`src/rtl/alarm_pkg.sv`:
```
// rtl/alarm_pkg.sv - shared encodings and time arithmetic for the countdown alarm sequencer
package alarm_pkg;

    typedef enum logic [2:0] {
        S_IDLE    = 3'd0,
        S_EDIT_HH = 3'd1,
        S_EDIT_MM = 3'd2,
        S_EDIT_SS = 3'd3,
        S_RUN     = 3'd4,
        S_PAUSED  = 3'd5,
        S_RINGING = 3'd6
    } state_t;

    localparam int SEC_PER_MIN = 60;
    localparam int SEC_PER_HR  = 3600;
    localparam int MAX_MM_SS   = 59;

    localparam logic [1:0] SEL_NONE = 2'd0;
    localparam logic [1:0] SEL_HH   = 2'd1;
    localparam logic [1:0] SEL_MM   = 2'd2;
    localparam logic [1:0] SEL_SS   = 2'd3;

    function automatic logic [16:0] to_seconds(input logic [5:0] hh,
                                               input logic [5:0] mm,
                                               input logic [5:0] ss);
        return 17'(hh) * 17'(SEC_PER_HR) + 17'(mm) * 17'(SEC_PER_MIN) + 17'(ss);
    endfunction

endpackage

```
`src/rtl/alarm_ctrl_wrap_field.sv`:
```
// rtl/alarm_ctrl_wrap_field.sv - 6-bit up/down counter wrapping between 0 and MAX, with load
module wrap_field #(
    parameter int MAX = 59
) (
    input  logic       clk,
    input  logic       reset,
    input  logic       inc,
    input  logic       dec,
    input  logic       load,
    input  logic [5:0] load_val,
    output logic [5:0] value
);

    localparam logic [5:0] MAX_V = 6'(MAX);

    always_ff @(posedge clk or negedge reset) begin
        if (!reset) begin
            value <= 6'd0;
        end else if (load) begin
            value <= load_val;
        end else if (inc) begin
            value <= (value == MAX_V) ? 6'd0 : value + 6'd1;
        end else if (dec) begin
            value <= (value == 6'd0) ? MAX_V : value - 6'd1;
        end
    end

endmodule

```
`src/rtl/alarm_ctrl.sv`:
```
// rtl/alarm_ctrl.sv - button-driven HH:MM:SS setter, countdown sequencer and ring timeout
module alarm_ctrl
    import alarm_pkg::*;
#(
    parameter int CLK_HZ   = 50_000_000,
    parameter int RING_SEC = 30,
    parameter int MAX_HH   = 23
) (
    input  logic        clk,
    input  logic        reset,
    input  logic        btn_mode,
    input  logic        btn_inc,
    input  logic        btn_dec,
    input  logic        btn_start,
    input  logic [16:0] remaining,
    output logic [16:0] start_time,
    output logic        timer_clr_n,
    output logic        timer_run,
    output logic [1:0]  edit_sel,
    output logic        ringing,
    output logic [2:0]  state_o
);

    localparam int PCW = $clog2(CLK_HZ + 1);
    localparam int RCW = $clog2(RING_SEC + 1);
    localparam logic [PCW-1:0] PRE_LAST  = PCW'(CLK_HZ - 1);
    localparam logic [RCW-1:0] RING_LAST = RCW'(RING_SEC - 1);

    state_t         state, next_state;
    logic [3:0]     btn_q;
    logic           armed;
    logic [3:0]     ev;
    logic           take_start, take_mode, take_inc, take_dec;
    logic [5:0]     hh, mm, ss;
    logic [1:0]     guard;
    logic [PCW-1:0] prescaler;
    logic [RCW-1:0] ring_cnt;
    logic           pre_wrap;
    logic           enter_run, clr_exit;

    // armed masks the first cycle after reset so a held button is not seen as an edge
    assign ev = armed ? ({btn_start, btn_mode, btn_inc, btn_dec} & ~btn_q) : 4'b0000;

    assign take_start = ev[3];
    assign take_mode  = ev[2] & ~ev[3];
    assign take_inc   = ev[1] & ~ev[3] & ~ev[2];
    assign take_dec   = ev[0] & ~ev[3] & ~ev[2] & ~ev[1];

    always_ff @(posedge clk or negedge reset) begin
        if (!reset) begin
            btn_q <= 4'b0000;
            armed <= 1'b0;
        end else begin
            btn_q <= {btn_start, btn_mode, btn_inc, btn_dec};
            armed <= 1'b1;
        end
    end

    wrap_field #(.MAX(MAX_HH)) u_hh (
        .clk(clk), .reset(reset),
        .inc(take_inc && state == S_EDIT_HH), .dec(take_dec && state == S_EDIT_HH),
        .load(1'b0), .load_val(6'd0), .value(hh)
    );

    wrap_field #(.MAX(MAX_MM_SS)) u_mm (
        .clk(clk), .reset(reset),
        .inc(take_inc && state == S_EDIT_MM), .dec(take_dec && state == S_EDIT_MM),
        .load(1'b0), .load_val(6'd0), .value(mm)
    );

    wrap_field #(.MAX(MAX_MM_SS)) u_ss (
        .clk(clk), .reset(reset),
        .inc(take_inc && state == S_EDIT_SS), .dec(take_dec && state == S_EDIT_SS),
        .load(1'b0), .load_val(6'd0), .value(ss)
    );

    assign pre_wrap = (prescaler == PRE_LAST);

    always_comb begin
        next_state = state;
        enter_run  = 1'b0;
        clr_exit   = 1'b0;
        case (state)
            S_IDLE, S_EDIT_HH, S_EDIT_MM, S_EDIT_SS: begin
                if (take_start) begin
                    if (start_time != 17'd0) begin
                        next_state = S_RUN;
                        enter_run  = 1'b1;
                    end
                end else if (take_mode) begin
                    case (state)
                        S_IDLE:    next_state = S_EDIT_HH;
                        S_EDIT_HH: next_state = S_EDIT_MM;
                        S_EDIT_MM: next_state = S_EDIT_SS;
                        default:   next_state = S_IDLE;
                    endcase
                end
            end
            S_RUN: begin
                if (take_start) begin
                    next_state = S_PAUSED;
                end else if (remaining == 17'd0 && guard == 2'd0) begin
                    next_state = S_RINGING;
                end
            end
            S_PAUSED: begin
                if (take_start) begin
                    next_state = S_RUN;
                end else if (take_mode) begin
                    next_state = S_IDLE;
                    clr_exit   = 1'b1;
                end
            end
            S_RINGING: begin
                if (take_start || (pre_wrap && ring_cnt == RING_LAST)) begin
                    next_state = S_IDLE;
                    clr_exit   = 1'b1;
                end
            end
            default: next_state = S_IDLE;
        endcase
    end

    always_ff @(posedge clk or negedge reset) begin
        if (!reset) begin
            state       <= S_IDLE;
            start_time  <= 17'd0;
            timer_clr_n <= 1'b1;
            timer_run   <= 1'b0;
            guard       <= 2'd0;
        end else begin
            state       <= next_state;
            start_time  <= to_seconds(hh, mm, ss);
            timer_clr_n <= ~(enter_run | clr_exit);
            timer_run   <= (next_state == S_RUN) && !enter_run;
            // timer output reads 0 right after its clear; hold off the done check meanwhile
            if (enter_run) begin
                guard <= 2'd2;
            end else if (guard != 2'd0) begin
                guard <= guard - 2'd1;
            end
        end
    end

    always_ff @(posedge clk or negedge reset) begin
        if (!reset) begin
            prescaler <= '0;
            ring_cnt  <= '0;
        end else if (state != S_RINGING) begin
            prescaler <= '0;
            ring_cnt  <= '0;
        end else if (pre_wrap) begin
            prescaler <= '0;
            ring_cnt  <= ring_cnt + 1'b1;
        end else begin
            prescaler <= prescaler + 1'b1;
        end
    end

    always_comb begin
        edit_sel = SEL_NONE;
        case (state)
            S_EDIT_HH: edit_sel = SEL_HH;
            S_EDIT_MM: edit_sel = SEL_MM;
            S_EDIT_SS: edit_sel = SEL_SS;
            default:   edit_sel = SEL_NONE;
        endcase
    end

    assign ringing = (state == S_RINGING);
    assign state_o = state;

endmodule

```
`config.mk`:
```
export PLATFORM = asap7
export DESIGN_NAME = alarm_ctrl
export DESIGN_NICKNAME = d
export VERILOG_FILES = /design/src/rtl/alarm_pkg.sv /design/src/rtl/alarm_ctrl_wrap_field.sv /design/src/rtl/alarm_ctrl.sv
export SDC_FILE = /design/constraint.sdc
export NUM_CORES = 1
export LEC_CHECK = 0
export ABC_CLOCK_PERIOD_IN_PS = 630
export BUFFER_PORTS_ARGS = -buffer_cell BUFx2_ASAP7_75t_R
export CORE_MARGIN = 1.2
export CORE_UTILIZATION = 40
export CORNER = BC
export DETAILED_ROUTE_END_ITERATION = 6
export PLACE_DENSITY_LB_ADDON = 0.1
export SLEW_MARGIN = 20
export SYNTH_ARGS = -nofsm -noshare
export SYNTH_HDL_FRONTEND = slang
export SYNTH_HIERARCHICAL = 1
export SYNTH_MINIMUM_KEEP_SIZE = 0
export SYNTH_SLANG_ARGS = --single-unit
```
`constraint.sdc`:
```
# times in ps, capacitances in fF
create_clock -name clk -period 630 [get_ports clk]
set_input_delay 126 -clock clk [delete_from_list [all_inputs] [get_ports clk]]
set_output_delay 126 -clock clk [all_outputs]
set_load 1 [all_outputs]
```
# After elaboration in Yosys (flattened, before gate mapping)
# Cells that the tools add are included.
# totals
ff_bits	78
# classes
n_eq_ne	13
bitwise_logic	13
n_mux	37
n_mul	2
n_addsub	11
reduce_logical	25
# op_table
operator	n
$mux 6	12
$mux 26	2
$add 26x1->26 const B	1
$eq 26x26->1 const B	1
$mux 3	8
$add 6x1->6 const B	3
$logic_not 6->1	3
$sub 6x1->6 const B	3
$add 17x12->17	1
$add 17x6->17	1
$logic_not 17->1	1
$reduce_bool 17->1	1
$mul 6x8->13 const B	1
$eq 3x3->1 const B	4
$eq 6x6->1 const B	2
$pmux 2 s3	2
$pmux 3 s4	1
$reduce_bool 2->1	6
$mul 6x4->10 const B	1
$mux 5	2
$logic_and 1x1->1	9
$and 1x1->1	6
$eq 3x2->1 const B	2
$eq 6x5->1 const B	1
other kinds (18)	27

# Depth between registers and ports, before layout
# Gate-level depths: netlist of run 1.
# depth
depth_word	10
depth_mapped	21
ltp_nobuf	18

# By module
# The synthesis of run 1 kept the hierarchy.
# by_module_without_submodules
mod	instances	area_each_um2	cells_per_inst	seq_area_each_um2
alarm_ctrl	1	67.753	507	22.745
wrap_field (u_mm ...)	2	9.244	74	2.274
wrap_field (u_hh)	1	8.850	68	2.274

# Least setup slack after synthesis of run 1
# OpenSTA, ideal clock, no wires.
# synth_path
kind	reg-to-reg
from	register u_mm.value[3]
to	register start_time[15]
setup_slack_ps	60.4
setup_ps	14.7
stages_incl_launch_ff	22
arrival_time_ps	554.9
required_time_ps	615.3
path_buffers	3
cell_sequence	DFFASRHQNx1 -> BUFx3 -> INVx1 -> BUFx2 -> INVx1 -> FAx1 -> INVx1 -> FAx1 -> BUFx2 -> AND2x2 -> OR2x2 -> AO21x1 -> AO32x1 -> OA31x2 -> INVx1 -> FAx1 -> INVx1 -> NOR3x1 -> AO222x2 -> AO221x1 -> AND3x1 -> XOR2x2
# synth_between
elab_chain_cells	3
# synth_lines
item	line	rtl
start: declaration	alarm_ctrl_wrap_field.sv:11	output logic [5:0] value
start signal: assignment	alarm_ctrl_wrap_field.sv:20	value <= load_val;
start signal: assignment	alarm_ctrl_wrap_field.sv:22	value <= (value == MAX_V) ? 6'd0 : value + 6'd1;
start signal: assignment	alarm_ctrl_wrap_field.sv:24	value <= (value == 6'd0) ? MAX_V : value - 6'd1;
$mul 6x4->10	alarm_pkg.sv:26	return 17'(hh) * 17'(SEC_PER_HR) + 17'(mm) * 17'(SEC_PER_MIN) + 17'(ss);
$add 17x12->17	alarm_pkg.sv:26	
$add 17x6->17	alarm_pkg.sv:26	
end signal: assignment	alarm_ctrl.sv:133	start_time <= to_seconds(hh, mm, ss);
end: declaration	alarm_ctrl.sv:16	output logic [16:0] start_time,
# Every way passes these cells.
# A chain may end at the register's enable or synchronous reset.

# Worst setup path in the final report of run 1
# layout_path
from	register u_mm.value[1]
to	register start_time[15]
# The elaborated chain is that of the path after synthesis.

==> summary.md, run 1 <==
| Metric | Value |
|---|---|
| Required time of the critical path | `approximately 660 ps` |
| Die Width | `17.8 µm` |
| Num Clock Sinks | `78` |
| Worst reg2reg endpoint | `start_time[15]` |
| Buffer type at the clock tree root | `BUFx4` |
| Weighted congestion at the end of routability-driven global placement | `approximately 0.57` |
| Area growth from synthesis to layout | `10.2%` |
| Part of the total power dissipated in combinational logic | `around 63%` |
| Clk slew on worst S/H paths | `20 ps` |
| Maximum capacitance violations | `0` |
| Most common library cell in the layout ignoring fill and taps | `INVx1` |
| Net count of the finished layout | `around 900` |
| Port bufs | `47` |
| Filler cell count | `roughly 1300` |
| Leakage power | `between 50 and 60 nW` |
| Time the final worst path needs with I/O delays and setup | `590 ps` |
| Resize count post-CTS | `0` |
| Boundary pin count | `48` |
| Total setup buffers inserted after CTS | `0` |
| Highest clock rate | `~1.7 GHz` |
| Mean cell area of the mapped netlist | `0.132 µm²` |
| Share of synthesized cell area in and, or, nand and nor gates | `roughly 29%` |
| Total congestion overflow after global routing | `0` |
| Unrepaired setup endpoints after global routing | `no` |
| Combinational family with the most area after synthesis | `simple AND/OR/NAND/NOR gates` |
| Worst setup slack before clock tree synthesis | `46.3 ps` |
| Compound-cell area share of the yosys netlist | `between 10% and 20%` |
| Worst-Margin Slew | `between 200 and 250 ps` |
| Number of global-route vias before repair | `6243` |
| Final ANT Viol Nets | `0` |
| Hold Vio Cnt, Final | `0` |
| Internal power summed over all cells | `between 0.5 and 0.6 mW` |
| Post-route DRC | `0` |
| Power per Cell Area | `a little under 9000 mW/mm²` |
| Detailed-route vias per instance | `6.82` |
| Share of final-layout standard cells stronger than drive strength 1 | `30.4%` |
| Final routed wire length divided by cell count | `approximately 1.8 µm` |
| Kind of cell adding the most delay to the critical path | `adder cells` |
| Setup slack of the critical path after layout | `39.5 ps` |
| Depth of the worst register-to-register path | `16` |
| Seq/Total Area, Yosys | `between 30% and 40%` |
| Switching share of total power | `between 40% and 50%` |
| Post-synthesis adder-cell area fraction | `4.12%` |
| Global-route wire length before repair | `about 3000 µm` |
| Async SR Flop Fraction | `100%` |
| Sum of internal, switching and leakage power | `slightly above 0.9 mW` |
| Cell at the slowest stage of the critical path | `DFFASRHQNx1` |
| Critical path start-end classification | `reg2reg` |
| Final setup skew | `4.60 ps` |
| Count of TritonRoute iterations in the first routing pass | `4` |
| Count of pins over their slew limit | `0` |
| Total GRT Usage | `6.89%` |
| HP Class | `reg2reg` |
| Buffers from clock root to sink, at most | `2` |
| Number of CTS-inserted buffers | `9` |
| Main flop type after synthesis | `DFFASRHQNx1` |
| Netlist area before placement | `95.1 µm²` |
| Number of synthesized register bits | `between 70 and 80` |
| Synth warn | `35` |
| Cells after synthesis | `723` |
| Max incr delay on CP | `between 60 and 70 ps` |
| Count of different cell masters after synthesis | `47` |
| Crit path DAT | `roughly 620 ps` |
| Crit path launch | `u_mm/value[1]` |
| Source-to-sink clock delay at the later pin of the worst-skew pair | `a little under 50 ps` |
| Final HPWL from detailed placement | `1400 µm` |
| Crit start category | `register` |
| Vert. Die Dim | `about 18 µm` |
| Logic depth of the worst path, buffers included | `16` |
| Iter 0 DRT Violations | `~200` |
| Power share of the clock group | `about 13%` |
| Combined buffer and inverter count along the critical path | `4` |
| Capturing element of the worst setup path | `start_time[15]` |
| Number of placement rows | `56` |
| Status | `finished clean` |
| Detailed-route wire length | `1790 µm` |
| Sw Pwr | `between 0.3 and 0.4 mW` |
| Most frequent cells in the layout | `103 x INVx1, 79 x TIEHIx1, 78 x DFFASRHQNx1` |
| Full die area | `roughly 320 µm²` |
| Launch instance of the worst register-to-register path | `u_mm/value[1]` |
| R2R Setup Slk | `about 40 ps` |
| Cell breakdown of the critical path | `INVx1 -> FAx1 -> FAx1 -> BUFx3 -> AND2x2 -> AO21x1 -> AO32x1 -> OA31x2 -> INVx1 -> FAx1 -> INVx1 -> NOR3x1 -> AO222x2 -> AO221x1 -> AND3x1 -> XOR2x2` |
| Core ar. | `~230 µm²` |
| Total number of vias | `~6600` |
| Hold buffer count at CTS | `0` |
| Initial Util | `a little over 40%` |
| Sequential cell fraction of total power | `23.5%` |
| Total inserted antenna cells | `0` |
| XOR/XNOR share of the synthesized area | `a little under a tenth` |
| Largest net degree at the start of global routing | `50` |
| CTS tree | `built` |
| Headroom to the max-slew limit | `between 30% and 40%` |
| Largest fanout on the critical path | `14` |
| Period Utilization, post-route | `between 90% and 100%` |
| Kind of capture point of the worst setup path | `register` |
| Max rail drop VDD | `2.03 mV` |
| Maximum level of the CTS H-tree | `3` |
| Final setup violation count | `0` |
| Total Negative Setup Slacks | `0 ps` |
power by group through the flow:
| stage | combinational, mW | clock (mW) | sequential [mW] |
|---|---|---|---|
| 2_1_floorplan | 0.522 | 0 | 0.204 |
| 3_3_place_gp | 0.575 | 0 | 0.218 |
| 3_5_place_dp | 0.579 | 0 | 0.219 |
| 4_1_cts | 0.580 | 0.125 | 0.215 |
| 5_1_grt | 0.605 | 0.130 | 0.217 |
| 6_report | 0.576 | 0.123 | 0.214 |
worst min-delay path by stage:
| stage | from | slack, ps | to | cells after the start |
|---|---|---|---|---|
| floorplan | guard[0] | 39 | guard[0] | 1 |
| global placement | guard[0] | 41 | guard[0] | 1 |
| detailed placement | guard[0] | 41 | guard[0] | 1 |
| CTS | guard[0] | 42 | guard[0] | 1 |
| global route | guard[0] | 45 | guard[0] | 1 |
| finish | guard[0] | 42 | guard[0] | 1 |
logic make-up (layout without fill, tap and decap cells):
family / after synthesis / count (layout)
xor gates and xnor gates: 56 / 56
AOI/OAI and AO/OA: 136 / 136
adders and majority gates: 21 / 21
and+or+nand+nor: 286 / 286
DFF: 78 / 78
other: 5 / 101
buffers and inverters: 141 / 175
cell type report:
class,count,area [µm²],area share (%)
inverter,103,4.51,4.30
multi-input combinational,499,57.2,54.6
sequential,78,29.6,28.2
clock inverter,4,0.350,0.334
timing repair buffer,56,4.21,4.02
clock buffer,12,1.30,1.24
tap,112,3.27,3.12
tie,101,4.42,4.22
state kept, by name, summed over array words and instances, names as in the netlist:
name         flops
u_ss/value       6
timer_clr_n      1
btn_q            4
start_time      17
guard            2
prescaler       26
u_hh/value       6
u_mm/value       6
armed            1
state_o          3
timer_run        1
ring_cnt         5
routing by layer:
metal | global-route usage, % | routed length [µm] | up-vias
M2 | 15.6 | 710 | 3685
M3 | 14.6 | 933 | 257
M7 | 0 | 0 | -
M5 | 1.95 | 58 | 0
M6 | 0 | 0 | 0
M4 | 1.16 | 83 | 56
M1 | - | - | 2584
Yosys cell counts, drive strengths merged (21+ instances only):
cell type	n	area, µm²
NOR2	21	1.84
AO21	34	3.00
XNOR2	37	5.93
AND3	59	5.16
OR3	30	2.62
OR2	21	1.84
AND2	45	3.99
OR4	24	2.48
AND4	25	2.62
BUF	38	3.64
DFFASRHQN	78	29.6
NAND2	38	3.32
INV	103	4.51
through the flow:
step	cell area, µm²	hold slack, ps	util, %	instances
floorplan	99.3	39.3	-	819
global placement	103	41.4	44.5	949
detailed placement	103	40.6	44.5	949
CTS	105	42.1	45.2	965
global route	105	44.6	45.2	965
finish	105	42.4	45.2	965
Power figures use the tool's default switching activity.
==> run 2: changes to the inputs <==
- CELL_PAD_IN_SITES_DETAIL_PLACEMENT: not set -> 2
- CELL_PAD_IN_SITES_GLOBAL_PLACEMENT: not set -> 2
==> summary.md, run 2 (synthesized netlist as in run 1, its figures left out) <==
| Metric | Value |
|---|---|
| Hold Vio Cnt, Final | `0 (unchanged)` |
| Cell at the slowest stage of the critical path | `FAx1 (was DFFASRHQNx1)` |
| Sequential cell fraction of total power | `22.5% (was 23.5%)` |
| Part of the total power dissipated in combinational logic | `62.9% (was 63.1%)` |
| R2R Setup Slk | `38 ps (was 40 ps)` |
| Total congestion overflow after global routing | `0 (unchanged)` |
| Kind of capture point of the worst setup path | `register (unchanged)` |
| Number of CTS-inserted buffers | `9 (unchanged)` |
| Crit start category | `register (unchanged)` |
| M2 track demand over resource | `18.8% (was 15.6%)` |
| Area of the multi-input gates | `57.2 µm² (unchanged)` |
| Global-route wire length before repair | `3350 µm (was 2970 µm)` |
| Internal power summed over all cells | `0.553 mW (was 0.535 mW)` |
| Hold buffer count at CTS | `0 (unchanged)` |
| Largest fanout on the critical path | `8 (was 14)` |
| Net count of the finished layout | `890 (was 887)` |
| Max rail drop VDD | `2.19 mV (was 2.03 mV)` |
| Total Negative Setup Slacks | `0 ps (unchanged)` |
| Core ar. | `232 µm² (unchanged)` |
| Area growth from synthesis to layout | `10.7% (was 10.2%)` |
| Most frequent cells in the layout | `103 x INVx1, 79 x TIEHIx1, 78 x DFFASRHQNx1 (unchanged)` |
| Weighted congestion at the end of routability-driven global placement | `0.553 (was 0.567)` |
| Initial Util | `41.0% (unchanged)` |
| Count of TritonRoute iterations in the first routing pass | `4 (unchanged)` |
| Global Route M3 Usage | `16.6% (was 14.6%)` |
| Detailed-route wire length | `2100 µm (was 1790 µm)` |
| Worst-Margin Slew | `167 ps (was 200 ps)` |
| M4 Track Usage GR | `1.63% (was 1.16%)` |
| Boundary pin count | `48 (unchanged)` |
| Port bufs | `47 (unchanged)` |
| Buffers from clock root to sink, at most | `2 (unchanged)` |
| Crit path DAT | `627 ps (was 624 ps)` |
| Largest register FFs | `26 (unchanged)` |
| Cell repeated most along the worst path | `INVx1` |
| Time the final worst path needs with I/O delays and setup | `592 ps (was 590 ps)` |
| Launch instance of the worst register-to-register path | `u_mm/value[0] (was u_mm/value[1])` |
| Top register by number of flip-flops | `prescaler (unchanged)` |
| Final setup skew | `4.36 ps (was 4.60 ps)` |
| Clk slew on worst S/H paths | `20 ps (about the same)` |
| Detailed-route vias per instance | `7.07 (was 6.82)` |
| Origin of the worst min-delay path | `guard[0] (unchanged)` |
| Required time of the critical path | `665 ps (was 664 ps)` |
| Buffer type at the clock tree root | `BUFx4 (unchanged)` |
| Final ANT Viol Nets | `0 (unchanged)` |
| Sequential standard cell area | `29.6 µm² (unchanged)` |
| Number of placement rows | `56 (unchanged)` |
| Final HPWL from detailed placement | `1650 µm (was 1400 µm)` |
| Critical path start-end classification | `reg2reg (unchanged)` |
| Total GRT Usage | `7.96% (was 6.89%)` |
| Total inserted antenna cells | `0 (unchanged)` |
| Source-to-sink clock delay at the later pin of the worst-skew pair | `50 ps (was 49 ps)` |
| Total number of vias | `6835 (was 6582)` |
| Count of pins over their slew limit | `0 (unchanged)` |
| Power per Cell Area | `8960 mW/mm² (was 8710 mW/mm²)` |
| Max incr delay on CP | `120 ps (was 66 ps)` |
| Highest clock rate | `1.69 GHz (about the same)` |
| Share of final-layout standard cells stronger than drive strength 1 | `30.5% (was 30.4%)` |
| Unrepaired setup endpoints after global routing | `no (unchanged)` |
| Post-route DRC | `0 (unchanged)` |
| Final setup violation count | `0 (unchanged)` |
| Vert. Die Dim | `17.8 µm (unchanged)` |
| CTS tree | `built (unchanged)` |
| Headroom to the max-slew limit | `47.8% (was 37.5%)` |
| Resize count post-CTS | `0 (unchanged)` |
| Power share of the clock group | `14.6% (was 13.4%)` |
| Largest net degree at the start of global routing | `60 (was 50)` |
| Maximum level of the CTS H-tree | `3 (unchanged)` |
| Iter 0 DRT Violations | `157 (was 198)` |
| Switching share of total power | `41.4% (about the same)` |
| Sum of internal, switching and leakage power | `0.943 mW (was 0.913 mW)` |
| Number of global-route vias before repair | `6662 (was 6243)` |
| Status | `finished clean (unchanged)` |
| Crit path launch | `u_mm/value[0] (was u_mm/value[1])` |
| Num Clock Sinks | `78 (unchanged)` |
| Maximum capacitance violations | `0 (unchanged)` |
| HP Class | `reg2reg (unchanged)` |
| Most used routing layer in global routing | `M2 (unchanged)` |
| Largest regs | `prescaler: 26 flops, start_time: 17 flops (unchanged)` |
| Sw Pwr | `0.390 mW (was 0.378 mW)` |
| Die Width | `17.8 µm (unchanged)` |
| Filler cell count | `1560 (was 1276)` |
| Most common library cell in the layout ignoring fill and taps | `INVx1 (unchanged)` |
| Period Utilization, post-route | `93.9% (was 93.7%)` |
| Cell breakdown of the critical path | `INVx1 -> INVx1 -> FAx1 -> XNOR2x2 -> INVx1 -> FAx1 -> FAx1 -> INVx1 -> FAx1 -> INVx1 -> FAx1 -> INVx1 -> FAx1 -> INVx1 -> AND5x1 -> AO221x1 -> AND3x1 -> XOR2x2 (was INVx1 -> FAx1 -> FAx1 -> BUFx3 -> AND2x2 -> AO21x1 -> AO32x1 -> OA31x2 -> INVx1 -> FAx1 -> INVx1 -> NOR3x1 -> AO222x2 -> AO221x1 -> AND3x1 -> XOR2x2)` |
| Full die area | `317 µm² (unchanged)` |
| Leakage power | `56.2 nW (was 55.7 nW)` |
| Final routed wire length divided by cell count | `2.17 µm (was 1.85 µm)` |
==> run 2: cell types whose count changed in the layout (fill, tap and decap cells not counted) <==
cell,delta
BUFx3,+3
BUFx2,-2
BUFx12,+1
BUFx8,+1
INVx3,-1
INVx4,-1
INVx5,+1
==> run 2: power groups by stage <==
stage	clock network (mW)	logic, mW	registers [mW]
after floorplan	0	0.522	0.204
after global placement	0	0.579	0.217
after detailed placement	0	0.588	0.217
after CTS	0.140	0.589	0.213
after global routing	0.145	0.622	0.215
final	0.137	0.593	0.212
==> run 2: cell type report <==
class	count	area share (%)
Inverter	103	4.28
Sequential cell	78	28.1
Timing Repair Buffer	59	4.25
Clock buffer	12	1.48
Clock inverter	3	0.277
Multi-Input combinational cell	499	54.3
Tie cell	101	4.20
Tap cell	112	3.10
==> run 2: timing repair <==
action / CTS / global route
setup buffers: 0 / 2
setup endpoints to repair: 0 / 3
hold endpoints to repair: 0 / 0
==> run 2: routing by layer <==
| metal | share of wire [%] | wire length (µm) |
|---|---|---|
| M6 | 0 | 0 |
| M4 | 4.1 | 86 |
| M7 | 0 | 0 |
| M2 | 44 | 932 |
| M5 | 1.3 | 27 |
| M3 | 50 | 1050 |
==> run 2: path summary, 6_finish.rpt <==
kind,end,cells after the start
worst max register to register,start_time[15],18
min in group asynchronous,u_hh/value[4],1
max in group asynchronous,timer_clr_n,2
worst min register to register,guard[0],1
worst min-delay path,guard[0],1
worst max-delay path,start_time[15],18
==> run 2: through the flow <==
step                      std cells  setup WS (ps)  util, %  area, µm²  hold slack (ps)
after global placement          950           37.6     44.5        103             41.7
after global routing            967           11.8     45.4        105             44.6
final                           967           38.5     45.4        105             42.2
after CTS                       965           15.7     45.3        105             42.8
after floorplan                 819           60.4        -       99.3             39.3
after detailed placement        950           18.8     44.5        103             41.7
==> run 2: worst max-delay path: cells and delay by family, from the launching register on <==
| family | cells | cell delay, ps |
|---|---|---|
| adders and majority gates | 6 | 256 |
| DFF | 1 | 62 |
| buffers and inverters | 7 | 103 |
| AOI/OAI and AO/OA | 1 | 29 |
| xor gates and xnor gates | 2 | 71 |
| and+or+nand+nor | 2 | 52 |
